`src/rtl/ventilador_pkg.sv`:
```
// ---------------------------------------------------------------------------
// ventilador_pkg
// Shared types for the fan controller: FSM state encoding (visible on the
// state output port), temperature zone encoding and their widths.
// ---------------------------------------------------------------------------
package ventilador_pkg;

  localparam int STATE_W = 2;
  localparam int ZONE_W  = 2;

  // Encoding is externally visible: OFF=0 KICK=1 RAMP=2 RUN=3.
  typedef enum logic [STATE_W-1:0] {
    ST_OFF  = 2'd0,
    ST_KICK = 2'd1,
    ST_RAMP = 2'd2,
    ST_RUN  = 2'd3
  } state_t;

  typedef enum logic [ZONE_W-1:0] {
    ZONE_LOW  = 2'd0,
    ZONE_MID  = 2'd1,
    ZONE_HIGH = 2'd2
  } zone_t;

endpackage

```
`src/rtl/ventilador_pwm_gen.sv`:
```
// ---------------------------------------------------------------------------
// ventilador_pwm_gen
// Glitch-free PWM generator. The counter runs 0 .. 2^PWM_BITS-2, so one
// period is 2^PWM_BITS-1 cycles and duty = 2^PWM_BITS-1 means always high.
// The commanded duty is captured only when the counter is at zero, so a duty
// change never truncates or stretches a pulse already in progress.
//
// Ports:
//   clk      in   system clock, rising edge
//   rst_n    in   asynchronous active-low reset
//   enable   in   gate for the output (low forces pwm_out low next cycle)
//   duty     in   commanded duty, PWM_BITS wide
//   pwm_out  out  registered PWM drive
// ---------------------------------------------------------------------------
module ventilador_pwm_gen #(
  parameter int PWM_BITS = 8
) (
  input  logic                clk,
  input  logic                rst_n,
  input  logic                enable,
  input  logic [PWM_BITS-1:0] duty,
  output logic                pwm_out
);

  localparam logic [PWM_BITS-1:0] CNT_LAST = PWM_BITS'((1 << PWM_BITS) - 2);

  logic [PWM_BITS-1:0] pwm_cnt_reg;
  logic [PWM_BITS-1:0] duty_lat_reg;
  logic                pwm_out_reg;

  always_ff @(posedge clk or negedge rst_n) begin
    if (!rst_n) begin
      pwm_cnt_reg  <= '0;
      duty_lat_reg <= '0;
      pwm_out_reg  <= 1'b0;
    end else begin
      pwm_cnt_reg <= (pwm_cnt_reg == CNT_LAST) ? '0 : pwm_cnt_reg + PWM_BITS'(1);
      if (pwm_cnt_reg == '0) begin
        duty_lat_reg <= duty;
      end
      pwm_out_reg <= enable && (pwm_cnt_reg < duty_lat_reg);
    end
  end

  assign pwm_out = pwm_out_reg;

endmodule

```
`src/rtl/ventilador_pwm.sv`:
```
// ---------------------------------------------------------------------------
// ventilador_pwm
// Single-channel fan controller: kick-start at full duty after power-on,
// ramp of one LSB every RAMP_DIV cycles toward a zone target, three
// temperature zones with hysteresis, manual boost and a PWM output stage.
//
// Ports:
//   clk       in   system clock, rising edge
//   rst_n     in   asynchronous active-low reset
//   power_on  in   fan enable (level); low forces OFF from any state
//   boost     in   manual override to DUTY_MAX (level)
//   temp      in   unsigned temperature, TEMP_W wide, sampled every cycle
//   fan_on    out  high in every state except OFF
//   pwm_out   out  PWM drive to the fan
//   duty      out  commanded duty (registered)
//   state     out  FSM state: OFF=0 KICK=1 RAMP=2 RUN=3
// ---------------------------------------------------------------------------
module ventilador_pwm
  import ventilador_pkg::*;
#(
  parameter int PWM_BITS = 8,
  parameter int TEMP_W   = 8,
  parameter int T_MID    = 40,
  parameter int T_HI     = 60,
  parameter int HYST     = 5,
  parameter int DUTY_MIN = 64,
  parameter int DUTY_MID = 160,
  parameter int DUTY_MAX = 255,
  parameter int KICK_CYC = 1024,
  parameter int RAMP_DIV = 256
) (
  input  logic                clk,
  input  logic                rst_n,
  input  logic                power_on,
  input  logic                boost,
  input  logic [TEMP_W-1:0]   temp,
  output logic                fan_on,
  output logic                pwm_out,
  output logic [PWM_BITS-1:0] duty,
  output logic [STATE_W-1:0]  state
);

  localparam int KICK_W = (KICK_CYC > 1) ? $clog2(KICK_CYC) : 1;
  localparam int RAMP_W = (RAMP_DIV > 1) ? $clog2(RAMP_DIV) : 1;

  localparam logic [KICK_W-1:0]   KICK_LAST = KICK_W'(KICK_CYC - 1);
  localparam logic [RAMP_W-1:0]   RAMP_LAST = RAMP_W'(RAMP_DIV - 1);
  localparam logic [PWM_BITS-1:0] D_MIN     = PWM_BITS'(DUTY_MIN);
  localparam logic [PWM_BITS-1:0] D_MID     = PWM_BITS'(DUTY_MID);
  localparam logic [PWM_BITS-1:0] D_MAX     = PWM_BITS'(DUTY_MAX);
  localparam logic [TEMP_W-1:0]   TH_HI     = TEMP_W'(T_HI);
  localparam logic [TEMP_W-1:0]   TH_HI_REL = TEMP_W'(T_HI - HYST);
  localparam logic [TEMP_W-1:0]   TH_MID    = TEMP_W'(T_MID);
  localparam logic [TEMP_W-1:0]   TH_MID_REL = TEMP_W'(T_MID - HYST);

  state_t              state_reg;
  zone_t               zone_reg;
  zone_t               zone_next;
  logic [PWM_BITS-1:0] duty_reg;
  logic [PWM_BITS-1:0] target;
  logic [PWM_BITS-1:0] duty_step;
  logic [KICK_W-1:0]   kick_cnt_reg;
  logic [RAMP_W-1:0]   ramp_cnt_reg;
  logic                fan_on_reg;

  // Zone with hysteresis: a zone is entered at its threshold and left only
  // once temp falls HYST below it.
  always_comb begin
    zone_next = ZONE_LOW;
    if (temp >= TH_HI) begin
      zone_next = ZONE_HIGH;
    end else if (zone_reg == ZONE_HIGH && temp >= TH_HI_REL) begin
      zone_next = ZONE_HIGH;
    end else if (temp >= TH_MID) begin
      zone_next = ZONE_MID;
    end else if (zone_reg != ZONE_LOW && temp >= TH_MID_REL) begin
      zone_next = ZONE_MID;
    end
  end

  always_comb begin
    target = D_MIN;
    if (boost) begin
      target = D_MAX;
    end else begin
      case (zone_reg)
        ZONE_HIGH: target = D_MAX;
        ZONE_MID:  target = D_MID;
        default:   target = D_MIN;
      endcase
    end
  end

  // Only consumed when duty_reg != target, so a single LSB step can neither
  // wrap nor overshoot the target.
  assign duty_step = (duty_reg < target) ? duty_reg + PWM_BITS'(1)
                                         : duty_reg - PWM_BITS'(1);

  always_ff @(posedge clk or negedge rst_n) begin
    if (!rst_n) begin
      state_reg    <= ST_OFF;
      zone_reg     <= ZONE_LOW;
      duty_reg     <= '0;
      kick_cnt_reg <= '0;
      ramp_cnt_reg <= '0;
      fan_on_reg   <= 1'b0;
    end else begin
      zone_reg <= zone_next;
      if (!power_on) begin
        state_reg  <= ST_OFF;
        duty_reg   <= '0;
        fan_on_reg <= 1'b0;
      end else begin
        fan_on_reg <= 1'b1;
        case (state_reg)
          ST_OFF: begin
            state_reg    <= ST_KICK;
            duty_reg     <= D_MAX;
            kick_cnt_reg <= '0;
          end
          ST_KICK: begin
            duty_reg <= D_MAX;
            if (kick_cnt_reg == KICK_LAST) begin
              state_reg    <= ST_RAMP;
              ramp_cnt_reg <= '0;
            end else begin
              kick_cnt_reg <= kick_cnt_reg + KICK_W'(1);
            end
          end
          ST_RAMP: begin
            if (boost) begin
              duty_reg  <= D_MAX;
              state_reg <= ST_RUN;
            end else if (duty_reg == target) begin
              state_reg <= ST_RUN;
            end else if (ramp_cnt_reg == RAMP_LAST) begin
              ramp_cnt_reg <= '0;
              duty_reg     <= duty_step;
              // Leave on the step that lands on the target, not a cycle later.
              if (duty_step == target) begin
                state_reg <= ST_RUN;
              end
            end else begin
              ramp_cnt_reg <= ramp_cnt_reg + RAMP_W'(1);
            end
          end
          default: begin // ST_RUN
            if (boost) begin
              duty_reg <= D_MAX;
            end else if (duty_reg != target) begin
              state_reg    <= ST_RAMP;
              ramp_cnt_reg <= '0;
            end
          end
        endcase
      end
    end
  end

  // The FSM is non-OFF next cycle exactly when power_on is high, so power_on
  // is the enable that lines pwm_out up with the state it will be shown in.
  ventilador_pwm_gen #(
    .PWM_BITS (PWM_BITS)
  ) u_pwm_gen (
    .clk     (clk),
    .rst_n   (rst_n),
    .enable  (power_on),
    .duty    (duty_reg),
    .pwm_out (pwm_out)
  );

  assign fan_on = fan_on_reg;
  assign duty   = duty_reg;
  assign state  = state_reg;

endmodule
```
`config.mk`:
```
export PLATFORM = ihp-sg13g2
export DESIGN_NAME = ventilador_pwm
export DESIGN_NICKNAME = d
export VERILOG_FILES = /design/src/rtl/ventilador_pkg.sv /design/src/rtl/ventilador_pwm_gen.sv /design/src/rtl/ventilador_pwm.sv
export SDC_FILE = /design/constraint.sdc
export NUM_CORES = 1
export LEC_CHECK = 0
export BUFFER_PORTS_ARGS = -buffer_cell sg13g2_buf_2
export CORE_UTILIZATION = 55
export DETAILED_ROUTE_END_ITERATION = 10
export PLACE_DENSITY = 0.82
export SLEW_MARGIN = 5
export SYNTH_ARGS = -nofsm -noshare
export SYNTH_HDL_FRONTEND = slang
export SYNTH_SLANG_ARGS = --single-unit
```
`constraint.sdc`:
```
create_clock -name clk -period 1.7 [get_ports clk]
set_input_delay 0.085 -clock clk [delete_from_list [all_inputs] [get_ports clk]]
set_output_delay 0.085 -clock clk [all_outputs]
set_load 0.05 [all_outputs]
```
==> flow_summary.yaml, run 1 <==
status:
  outcome: "finished clean"
sta:
  setup_viol: 0
  holdWs_ps: 16.7
  tightest_slew_ps: 264
  drv_fanout: 0
  rsz0062_at_grt: "true"
  slew_violations: 0
  fmax_ghz: 0.624
  max-slew-margin-rel: 0.895
  setup_ws_ps: 98.4
  fin_crit_sh: 0.942
  finalClockSkew_ps: 5.41
  period_needed_ps: 1600
  hold_viol_final: 0
clock_tree:
  cts_buffer_depth: 2
  cts_root_buffer: "buf_4"
  cts_tree: "done"
  htree_levels: 3
  path_clk_slew_ps: 50
  clk_latency_ps: 230
  numCtsBuffers: 9
  cts_sinks: 48
critical_path:
  end_kind: "flop"
  r2r_cells: 9
  reg2reg_from: "ramp_cnt_reg[0]$_DFFE_PN0P_"
  crit_type: "flop to flop"
  cp_max_fo: 8
  start_kind: "flop"
  arrival_ps: 1700
  crit_required_ps: 1800
  startpoint: "ramp_cnt_reg[0]$_DFFE_PN0P_"
pwr:
  power.internal_uw: 1880
  power_leakage_uw: 0.241
  netSwitchingFraction: 0.200
  pwr-share-seq: 0.689
  pwr-share-comb: 0.126
  clkPwrFrac: 0.185
  p_switching_uw: 470
  ir_worst_vdd_mv: 2.57
  power_density_nw_per_um2: 402
floorplan:
  taps: 0
  die_w_um: 134
  die_y_um: 134
  io_pins: 24
  start_util: 0.580
  num_rows: 25
  die_area_um2: 18000
  core_area_um2: 9300
cells_and_area:
  largest_reg_flops: 10
  final_core_util: 0.628
  area_growth_pct: 8.38
  drive_gt1_frac: 0.121
  nets: 434
  num_antenna_cells: 0
detailed_routing:
  avgViaCountPerCell: 6.84
  drc: 0
  drt-pass1-iter-count: 4
  vias: 2872
  drt-total-wl_mm: 9.91
  drt_first_iter_violations: 266
  wl_per_cell_um: 23.6
  ant_nets: 0
logic_synthesis:
  synthXorXnorAreaFrac: 0.0108
  synth_area_um2: 5390
  synthSimpleGateAreaFrac: 0.274
  synth_comb_area_leader: "simple AND/OR/NAND/NOR gates"
  seq_area_frac_synth: 0.436
  yosys_warnings: 1
  avgSynthCellArea_um2: 14.6
  synth-seq-cells: 48
  synth_cells: 368
  synth_compound_area_frac: 0.194
  synthMuxAreaShare: 0.0350
  synth_cell_types: 35
  synth_fp_nets: 380
min_path:
  hold_start: "temp[5]"
  hold_class: "input port to flop"
  whs_path_depth: 3
flow_run:
  cap_violations: 0
global_route:
  grt_pass1_vias: 2690
  overflow: 0
  grt_util_all_layers: 0.0783
  grt_start_max_net_pins: 9
  antenna_found_initial: 0
  grt_pass1_wl_mm: 16.1
place:
  io_buffers: 23
  hpwl_mm: 7.43
  place_congestion: 0.502
  dp_slack_ps: 121
[power by group through the flow]
stage,registers [µW],logic [µW],clock network (µW)
6_report,1620,295,434
3_5_place_dp,1630,284,0
4_1_cts,1620,285,447
2_1_floorplan,1660,164,0
3_3_place_gp,1630,274,0
5_1_grt,1620,323,491
[logic make-up after synthesis]
group / after synthesis
buf+inv: 32
simple gates: 166
xor+xnor: 4
flops: 48
compound gates: 108
mux: 10
[per-stage QoR]
stage	cells	TNS, ps	area, µm²	power [µW]
after floorplan	368	0	5390	1830
after global placement	406	0	5640	1910
after detailed placement	406	0	5640	1920
after CTS	416	0	5780	2350
after global routing	420	-40.8	5840	2440
final	420	0	5840	2350
[worst paths after layout]
check,endpoint,slack [ps]
setup / recovery,duty[0]$_DFFE_PN0P_,100
min in group asynchronous,ramp_cnt_reg[1]$_DFFE_PN0P_,90
hold reg to reg,u_pwm_gen.duty_lat_reg[6]$_DFFE_PN0P_,300
setup reg to reg,duty[0]$_DFFE_PN0P_,100
hold / removal,zone_reg[0]$_DFF_PN0_,20
max in group asynchronous,duty[3]$_DFFE_PN0P_,1050
[area by class of cell]
class	count	area [µm²]
Clock buffer	9	131
Fill cell	499	3460
Sequential cell	48	2350
Timing Repair Buffer	55	454
Multi-Input combinational cell	288	2790
Inverter	20	112
[metal layers]
metal | global-route usage | wire length, µm | up-vias
Metal5 | 0 | 65 | -
Metal3 | 0.114 | 4060 | 144
Metal2 | 0.209 | 5090 | 1277
Metal1 | - | - | 1444
Metal4 | 0.00158 | 696 | 7
[placed cells by master (no fill, tap or decap), types with 2 or more instances in the layout]
cell type  instances
nor4_1             6
nand2b_1          16
dfrbpq_1          47
a21o_1             6
a21oi_1           20
nor2b_1            6
nor2_1            30
nor3_1            13
xnor2_1            4
nand3_1           14
buf_2             25
and4_1             2
a22oi_1           12
inv_2              2
mux2_2             4
nand4_1            4
nand3b_1           2
buf_4              9
and3_1             8
and2_1             9
or2_2              2
a221oi_1           4
nand2_1           42
nor4_2             2
o21ai_1           66
mux2_1             6
buf_1             29
inv_1             18
or2_1              3
[critical path: stages (launching register included)]
cell	delay, ps
dfrbpq_1	260
and4_1	210
and2_1	150
and3_1	190
nand3_1	110
o21ai_1	130
buf_2	150
buf_1	140
nand2_1	90
o21ai_1	60
[timing repair]
action,in CTS,in global routing
hold buffers,1,0
setup buffers,0,4
resized for setup,0,6
hold endpoints to repair,1,0
endpoints found under the setup margin,0,9
[cells in the mapped netlist]
cell type / count / share of area
and3_2: 1 / 0.0024
or2_2: 1 / 0.0020
nor3_1: 13 / 0.022
dfrbpq_1: 48 / 0.44
a21o_1: 6 / 0.014
nand2_2: 1 / 0.0020
buf_8: 3 / 0.013
and4_1: 2 / 0.0054
or2_1: 4 / 0.0067
a221oi_1: 4 / 0.011
nor4_1: 8 / 0.016
a22oi_1: 12 / 0.024
nor2_1: 30 / 0.040
or4_2: 1 / 0.0030
mux2_2: 4 / 0.015
a21oi_1: 20 / 0.034
inv_1: 18 / 0.018
nand2b_1: 16 / 0.027
nor2_2: 1 / 0.0020
nor2b_1: 6 / 0.010
nand4_1: 4 / 0.0081
nand3b_1: 2 / 0.0047
nand2_1: 42 / 0.057
and4_2: 1 / 0.0030
or3_1: 1 / 0.0024
buf_1: 6 / 0.0081
nor2b_2: 1 / 0.0024
nand3_1: 14 / 0.024
and3_1: 8 / 0.019
and2_1: 9 / 0.015
buf_4: 3 / 0.0081
o21ai_1: 66 / 0.11
xnor2_1: 4 / 0.011
mux2_1: 6 / 0.020
inv_2: 2 / 0.0027
No activity file was read; power rests on OpenSTA's default activity.
==> run 2, diff against run 1 <==
- CORE_MARGIN: default -> 25
==> flow_summary.yaml, run 2 (synthesized netlist as in run 1, its figures left out) <==
floorplan:
  taps: 0
  die_w_um: 149
  core_area_um2: 9300
  io_pins: 24
  die_y_um: 149
  start_util: 0.580
  num_rows: 25
  die_area_um2: 22200
place:
  io_buffers: 23
  place_congestion: 0.497
  dpl-instance-area_um2: 5640
  dp_slack_ps: 73.9
  hpwl_mm: 7.87
pwr:
  power_leakage_uw: 0.241
  clkPwrFrac: 0.183
  netSwitchingFraction: 0.197
  power_density_nw_per_um2: 402
  pwr-share-seq: 0.693
  pwr-share-comb: 0.124
  power.internal_uw: 1880
  ir_worst_vdd_mv: 4.12
  p_switching_uw: 460
critical_path:
  r2r-end: "state[0]$_DFFE_PN0P_"
  cp_max_fo: 5
  reg2reg_from: "zone_reg[1]$_DFF_PN0_"
  slowest_delay_ps: 270
  end_kind: "flop"
  crit_buf_inv: 1
  crit_type: "flop to flop"
  crit_required_ps: 1800
  r2r_cells: 9
  path_depth: 9
  start_kind: "flop"
  path_delay_family: "multiplexers"
  cpMaxStageDelayCell: "a221oi_1"
  reg2reg_slack_ps: 120
  path_cells: "nor2b_2 > or3_1 > a221oi_1 > buf_1 > nand2_1 > mux2_2 > mux2_2 > mux2_1 > o21ai_1"
  arrival_ps: 1680
  crit_top_cell: "mux2_2"
sta:
  max-slew-margin-rel: 0.889
  setup_ws_ps: 119
  fmax_ghz: 0.633
  setup_viol: 0
  rsz0062_at_grt: "false"
  slew_violations: 0
  fin_crit_sh: 0.930
  tightest_slew_ps: 279
  period_needed_ps: 1580
  drv_fanout: 0
  hold_viol_final: 0
  tns_ps: 0
  finalClockSkew_ps: 8.46
min_path:
  whs_endpoint: "zone_reg[0]$_DFF_PN0_"
  hold_class: "input port to flop"
  whs_path_depth: 3
  hold_start: "temp[5]"
global_route:
  grt_start_max_net_pins: 9
  antenna_found_initial: 0
  overflow: 0
  grt_pass1_vias: 2751
  grt_util_all_layers: 0.0647
  grt_pass1_wl_mm: 16.4
cells_and_area:
  drive_gt1_frac: 0.122
  area_growth_pct: 7.91
  design_area_um2: 5820
  num_antenna_cells: 0
  largest_reg_flops: 10
  final_common_cell: "o21ai_1"
  final_cell_mix: "o21ai_1 (66), dfrbpq_1 (46), nand2_1 (42), nor2_1 (30), buf_1 (28)"
  nFillCells: 516
  nets: 433
detailed_routing:
  drt-pass1-iter-count: 4
  drc: 0
  drt_first_iter_violations: 284
  drt-total-wl_mm: 10.1
  vias: 2836
  avgViaCountPerCell: 6.77
  ant_nets: 0
  wl_per_cell_um: 24.0
clock_tree:
  cts_tree: "done"
  path_clk_slew_ps: 50
  numCtsBuffers: 9
  htree_levels: 3
  cts_sinks: 48
  cts_buffer_depth: 2
  clk_latency_ps: 230
  cts_root_buffer: "buf_4"
flow_run:
  cap_violations: 0
status:
  outcome: "finished clean"
-- run 2: cell count changes in the layout (fill, tap and decap cells not counted), sizes merged --
cell	change
buf	-1
-- run 2: through the flow --
stage          hold slack, ps  total power, µW  instances  utilization
6_report                 15.1             2340        419        0.625
5_1_grt                  1.39             2430        419        0.625
4_1_cts                  5.24             2340        417        0.623
3_5_place_dp              231             1920        407        0.607
3_3_place_gp              228             1910        407        0.607
2_1_floorplan             117             1830        368            -
-- run 2: area by class of cell --
type	count	area [µm²]	area share
repair buffers	54	446	0.0768
clock buffers	9	131	0.0225
multi-input cells	288	2770	0.476
inverters	20	114	0.0197
flip-flops and latches	48	2360	0.405
-- run 2: metal layers --
metal	up-vias	wire length, µm	share of wire	global-route usage
Metal1	1442	-	-	-
Metal2	1269	5080	0.50	0.164
Metal3	123	4250	0.42	0.0986
Metal4	2	703	0.070	0.00439
Metal5	-	35	0.0035	0
-- run 2: what timing repair did --
action	CTS	global route
endpoints found under the hold margin	1	0
setup buffers	0	2
hold buffers	1	0
endpoints found under the setup margin	0	12
resized for setup	0	6
-- run 2: how the worst max path moves through the flow --
| stage | to | slack [ps] | from |
|---|---|---|---|
| global route | ramp_cnt_reg[4]$_DFFE_PN0P_ | 4 | kick_cnt_reg[0]$_DFFE_PN0P_ |
| CTS | duty[3]$_DFFE_PN0P_ | 50 | ramp_cnt_reg[0]$_DFFE_PN0P_ |
| finish | state[0]$_DFFE_PN0P_ | 120 | zone_reg[1]$_DFF_PN0_ |
| global placement | duty[0]$_DFFE_PN0P_ | 140 | ramp_cnt_reg[0]$_DFFE_PN0P_ |
| floorplan | state[0]$_DFFE_PN0P_ | 30 | duty[7]$_DFFE_PN0P_ |
| detailed placement | duty[3]$_DFFE_PN0P_ | 70 | ramp_cnt_reg[0]$_DFFE_PN0P_ |
-- run 2: power by group through the flow --
stage          Clock (µW)  Sequential, µW  Combinational, µW
2_1_floorplan           0            1660                164
3_3_place_gp            0            1630                278
3_5_place_dp            0            1640                285
4_1_cts               440            1620                288
5_1_grt               485            1620                320
6_report              428            1620                291
-- run 2: worst reg2reg max path, stage by stage (launching register included) --
cell and delay, ps:
dfrbpq_2 210, nor2b_2 100, or3_1 160, a221oi_1 270
buf_1 140, nand2_1 60, mux2_2 170, mux2_2 160
mux2_1 120, o21ai_1 80
==> run 3, diff against run 2 <==
- SYNTH_HIERARCHICAL: default -> 1
- clock period: 1.7 -> 1.5 ns (I/O delays scaled with it)
==> flow_summary.yaml, run 3 <==
status:
  outcome: "finished clean"
detailed_routing:
  drt-pass1-iter-count: 5
  wl_per_cell_um: 23.1
  drc: 0
  drt_first_iter_violations: 257
  drt-total-wl_mm: 9.96
  ant_nets: 0
  vias: 2803
  avgViaCountPerCell: 6.49
floorplan:
  taps: 0
  io_pins: 24
  die_area_um2: 22100
  die_y_um: 149
  start_util: 0.579
  core_area_um2: 9250
  num_rows: 25
  die_w_um: 149
sta:
  fmax_ghz: 0.689
  hold_viol_final: 0
  rsz0062_at_grt: "true"
  period_needed_ps: 1450
  tightest_slew_ps: 329
  finalClockSkew_ps: 8.46
  slew_violations: 0
  drv_fanout: 0
  max-slew-margin-rel: 0.869
  fin_crit_sh: 0.968
  setup_viol: 0
critical_path:
  startpoint: "zone_reg[1]$_DFF_PN0_"
  crit_type: "flop to flop"
  crit_required_ps: 1620
  start_kind: "flop"
  reg2reg_from: "zone_reg[1]$_DFF_PN0_"
  cp_max_fo: 8
  arrival_ps: 1570
  end_kind: "flop"
logic_synthesis:
  synth_area_um2: 5350
  seq_area_frac_synth: 0.439
  synth-seq-cells: 48
  synth_fp_nets: 365
  synth_common_cells: "dfrbpq_1 (48), nor2_1 (45), o21ai_1 (38), nand2_1 (35), a21oi_1 (25)"
  avgSynthCellArea_um2: 15.2
  netlist.area_leader.share: 0.439
  synth_cells: 353
  yosys_warnings: 4
  synth_top_area_cell: "dfrbpq_1"
  synth_cell_types: 32
  synth_flop_cell: "dfrbpq_1"
  synth_area_leaders: "dfrbpq_1 (44%), o21ai_1 (6.4%), nor2_1 (6.1%), mux2_1 (5.8%), nand2_1 (4.7%)"
  yosysMostFrequentCell: "dfrbpq_1"
flow_run:
  cap_violations: 0
min_path:
  hold_class: "input port to flop"
  hold_start: "temp[7]"
place:
  place_congestion: 0.534
  dpl-instance-area_um2: 5680
  io_buffers: 23
  place_inst: 399
  hpwl_mm: 7.36
cells_and_area:
  num_antenna_cells: 0
  nFillCells: 469
  area_growth_pct: 13.6
  regArea_um2: 2360
  multi_input_area_um2: 2830
  final_cell_mix: "buf_1 (44), dfrbpq_1 (44), nor2_1 (42), o21ai_1 (38), nand2_1 (33)"
  design_area_um2: 6080
  drive_gt1_frac: 0.148
  largest_reg_flops: 10
  instances_no_fill: 432
  nets: 439
global_route:
  overflow: 0
  grt_pass1_wl_mm: 15.9
  grt_start_max_net_pins: 9
  grt_util_all_layers: 0.0621
  grt_pass1_vias: 2649
  antenna_found_initial: 0
pwr:
  ir_worst_vdd_mv: 3.07
  power_leakage_uw: 0.229
  power_density_nw_per_um2: 425
clock_tree:
  cts_buffer_depth: 2
  cts_sinks: 48
  htree_levels: 3
  cts_root_buffer: "buf_4"
  path_clk_slew_ps: 50
  cts_tree: "done"
  numCtsBuffers: 9
  clk_latency_ps: 230
## run 3: cell type report
cell class              instances  area share
multi-input cells             278       0.465
clock buffers                  16      0.0298
flip-flops and latches         48       0.388
inverters                      21      0.0188
repair buffers                 69      0.0984
## run 3: kinds of logic (layout without fill, tap and decap cells)
logic type,after synthesis,count (layout),synth area share
DFF,48,48,0.439
muxes,17,17,0.0576
buffers and inverters,27,106,0.0397
AOI/OAI and AO/OA,85,85,0.156
xor gates and xnor gates,10,10,0.0271
and+or+nand+nor,166,166,0.280
## run 3: path summary, 6_finish.rpt
check | end | slack (ps) | cells past startpoint
setup / recovery | ramp_cnt_reg[3]$_DFFE_PN0P_ | 50 | 12
hold / removal | zone_reg[1]$_DFF_PN0_ | 40 | 3
setup reg to reg | ramp_cnt_reg[3]$_DFFE_PN0P_ | 50 | 12
hold reg to reg | ramp_cnt_reg[5]$_DFFE_PN0P_ | 300 | 1
max in group asynchronous | kick_cnt_reg[4]$_DFFE_PN0P_ | 990 | 3
min in group asynchronous | duty[6]$_DFFE_PN0P_ | 60 | 1
## run 3: repair_timing
item,4_1_cts,5_1_grt
resized for setup,0,17
hold endpoints to repair,2,0
setup endpoints to repair,1,17
pin swaps,3,14
hold buffers,2,0
setup buffers,2,14
## run 3: per-layer routing
metal / track usage / vias to the layer above / wire length (µm)
Metal3: 0.0997 / 117 / 4490
Metal2: 0.155 / 1260 / 4860
Metal1: - / 1420 / -
Metal5: 0 / - / 25
Metal4: 0 / 6 / 581
## run 3: worst max-delay path: stages, from the launching register on
cell      delay (ps)
dfrbpq_2         200
buf_1             90
nand2b_2          70
nand4_1           50
buf_4            100
buf_8             70
nand3_1           80
o21ai_1          130
a22oi_1          130
nand2b_2         200
buf_1            130
nor2_2            60
nor2_1            30
## run 3: power by group
group	switching [µW]	internal (µW)	total (µW)
logic	144	97.2	241
registers	31.3	1760	1790
clock network	281	273	554
total	456	2130	2590
## run 3: through the flow
step | power [µW] | setup WS, ps | hold WS (ps) | setup TNS (ps) | util
detailed placement | 2040 | 11.3 | 227 | 0 | 0.614
finish | 2590 | 48.2 | 41.4 | 0 | 0.657
CTS | 2590 | 0.980 | 25.2 | 0 | 0.639
global placement | 2030 | 67.3 | 217 | 0 | 0.614
floorplan | 1950 | 17.7 | 107 | 0 | -
global route | 2680 | -36.9 | 23.1 | -174 | 0.657
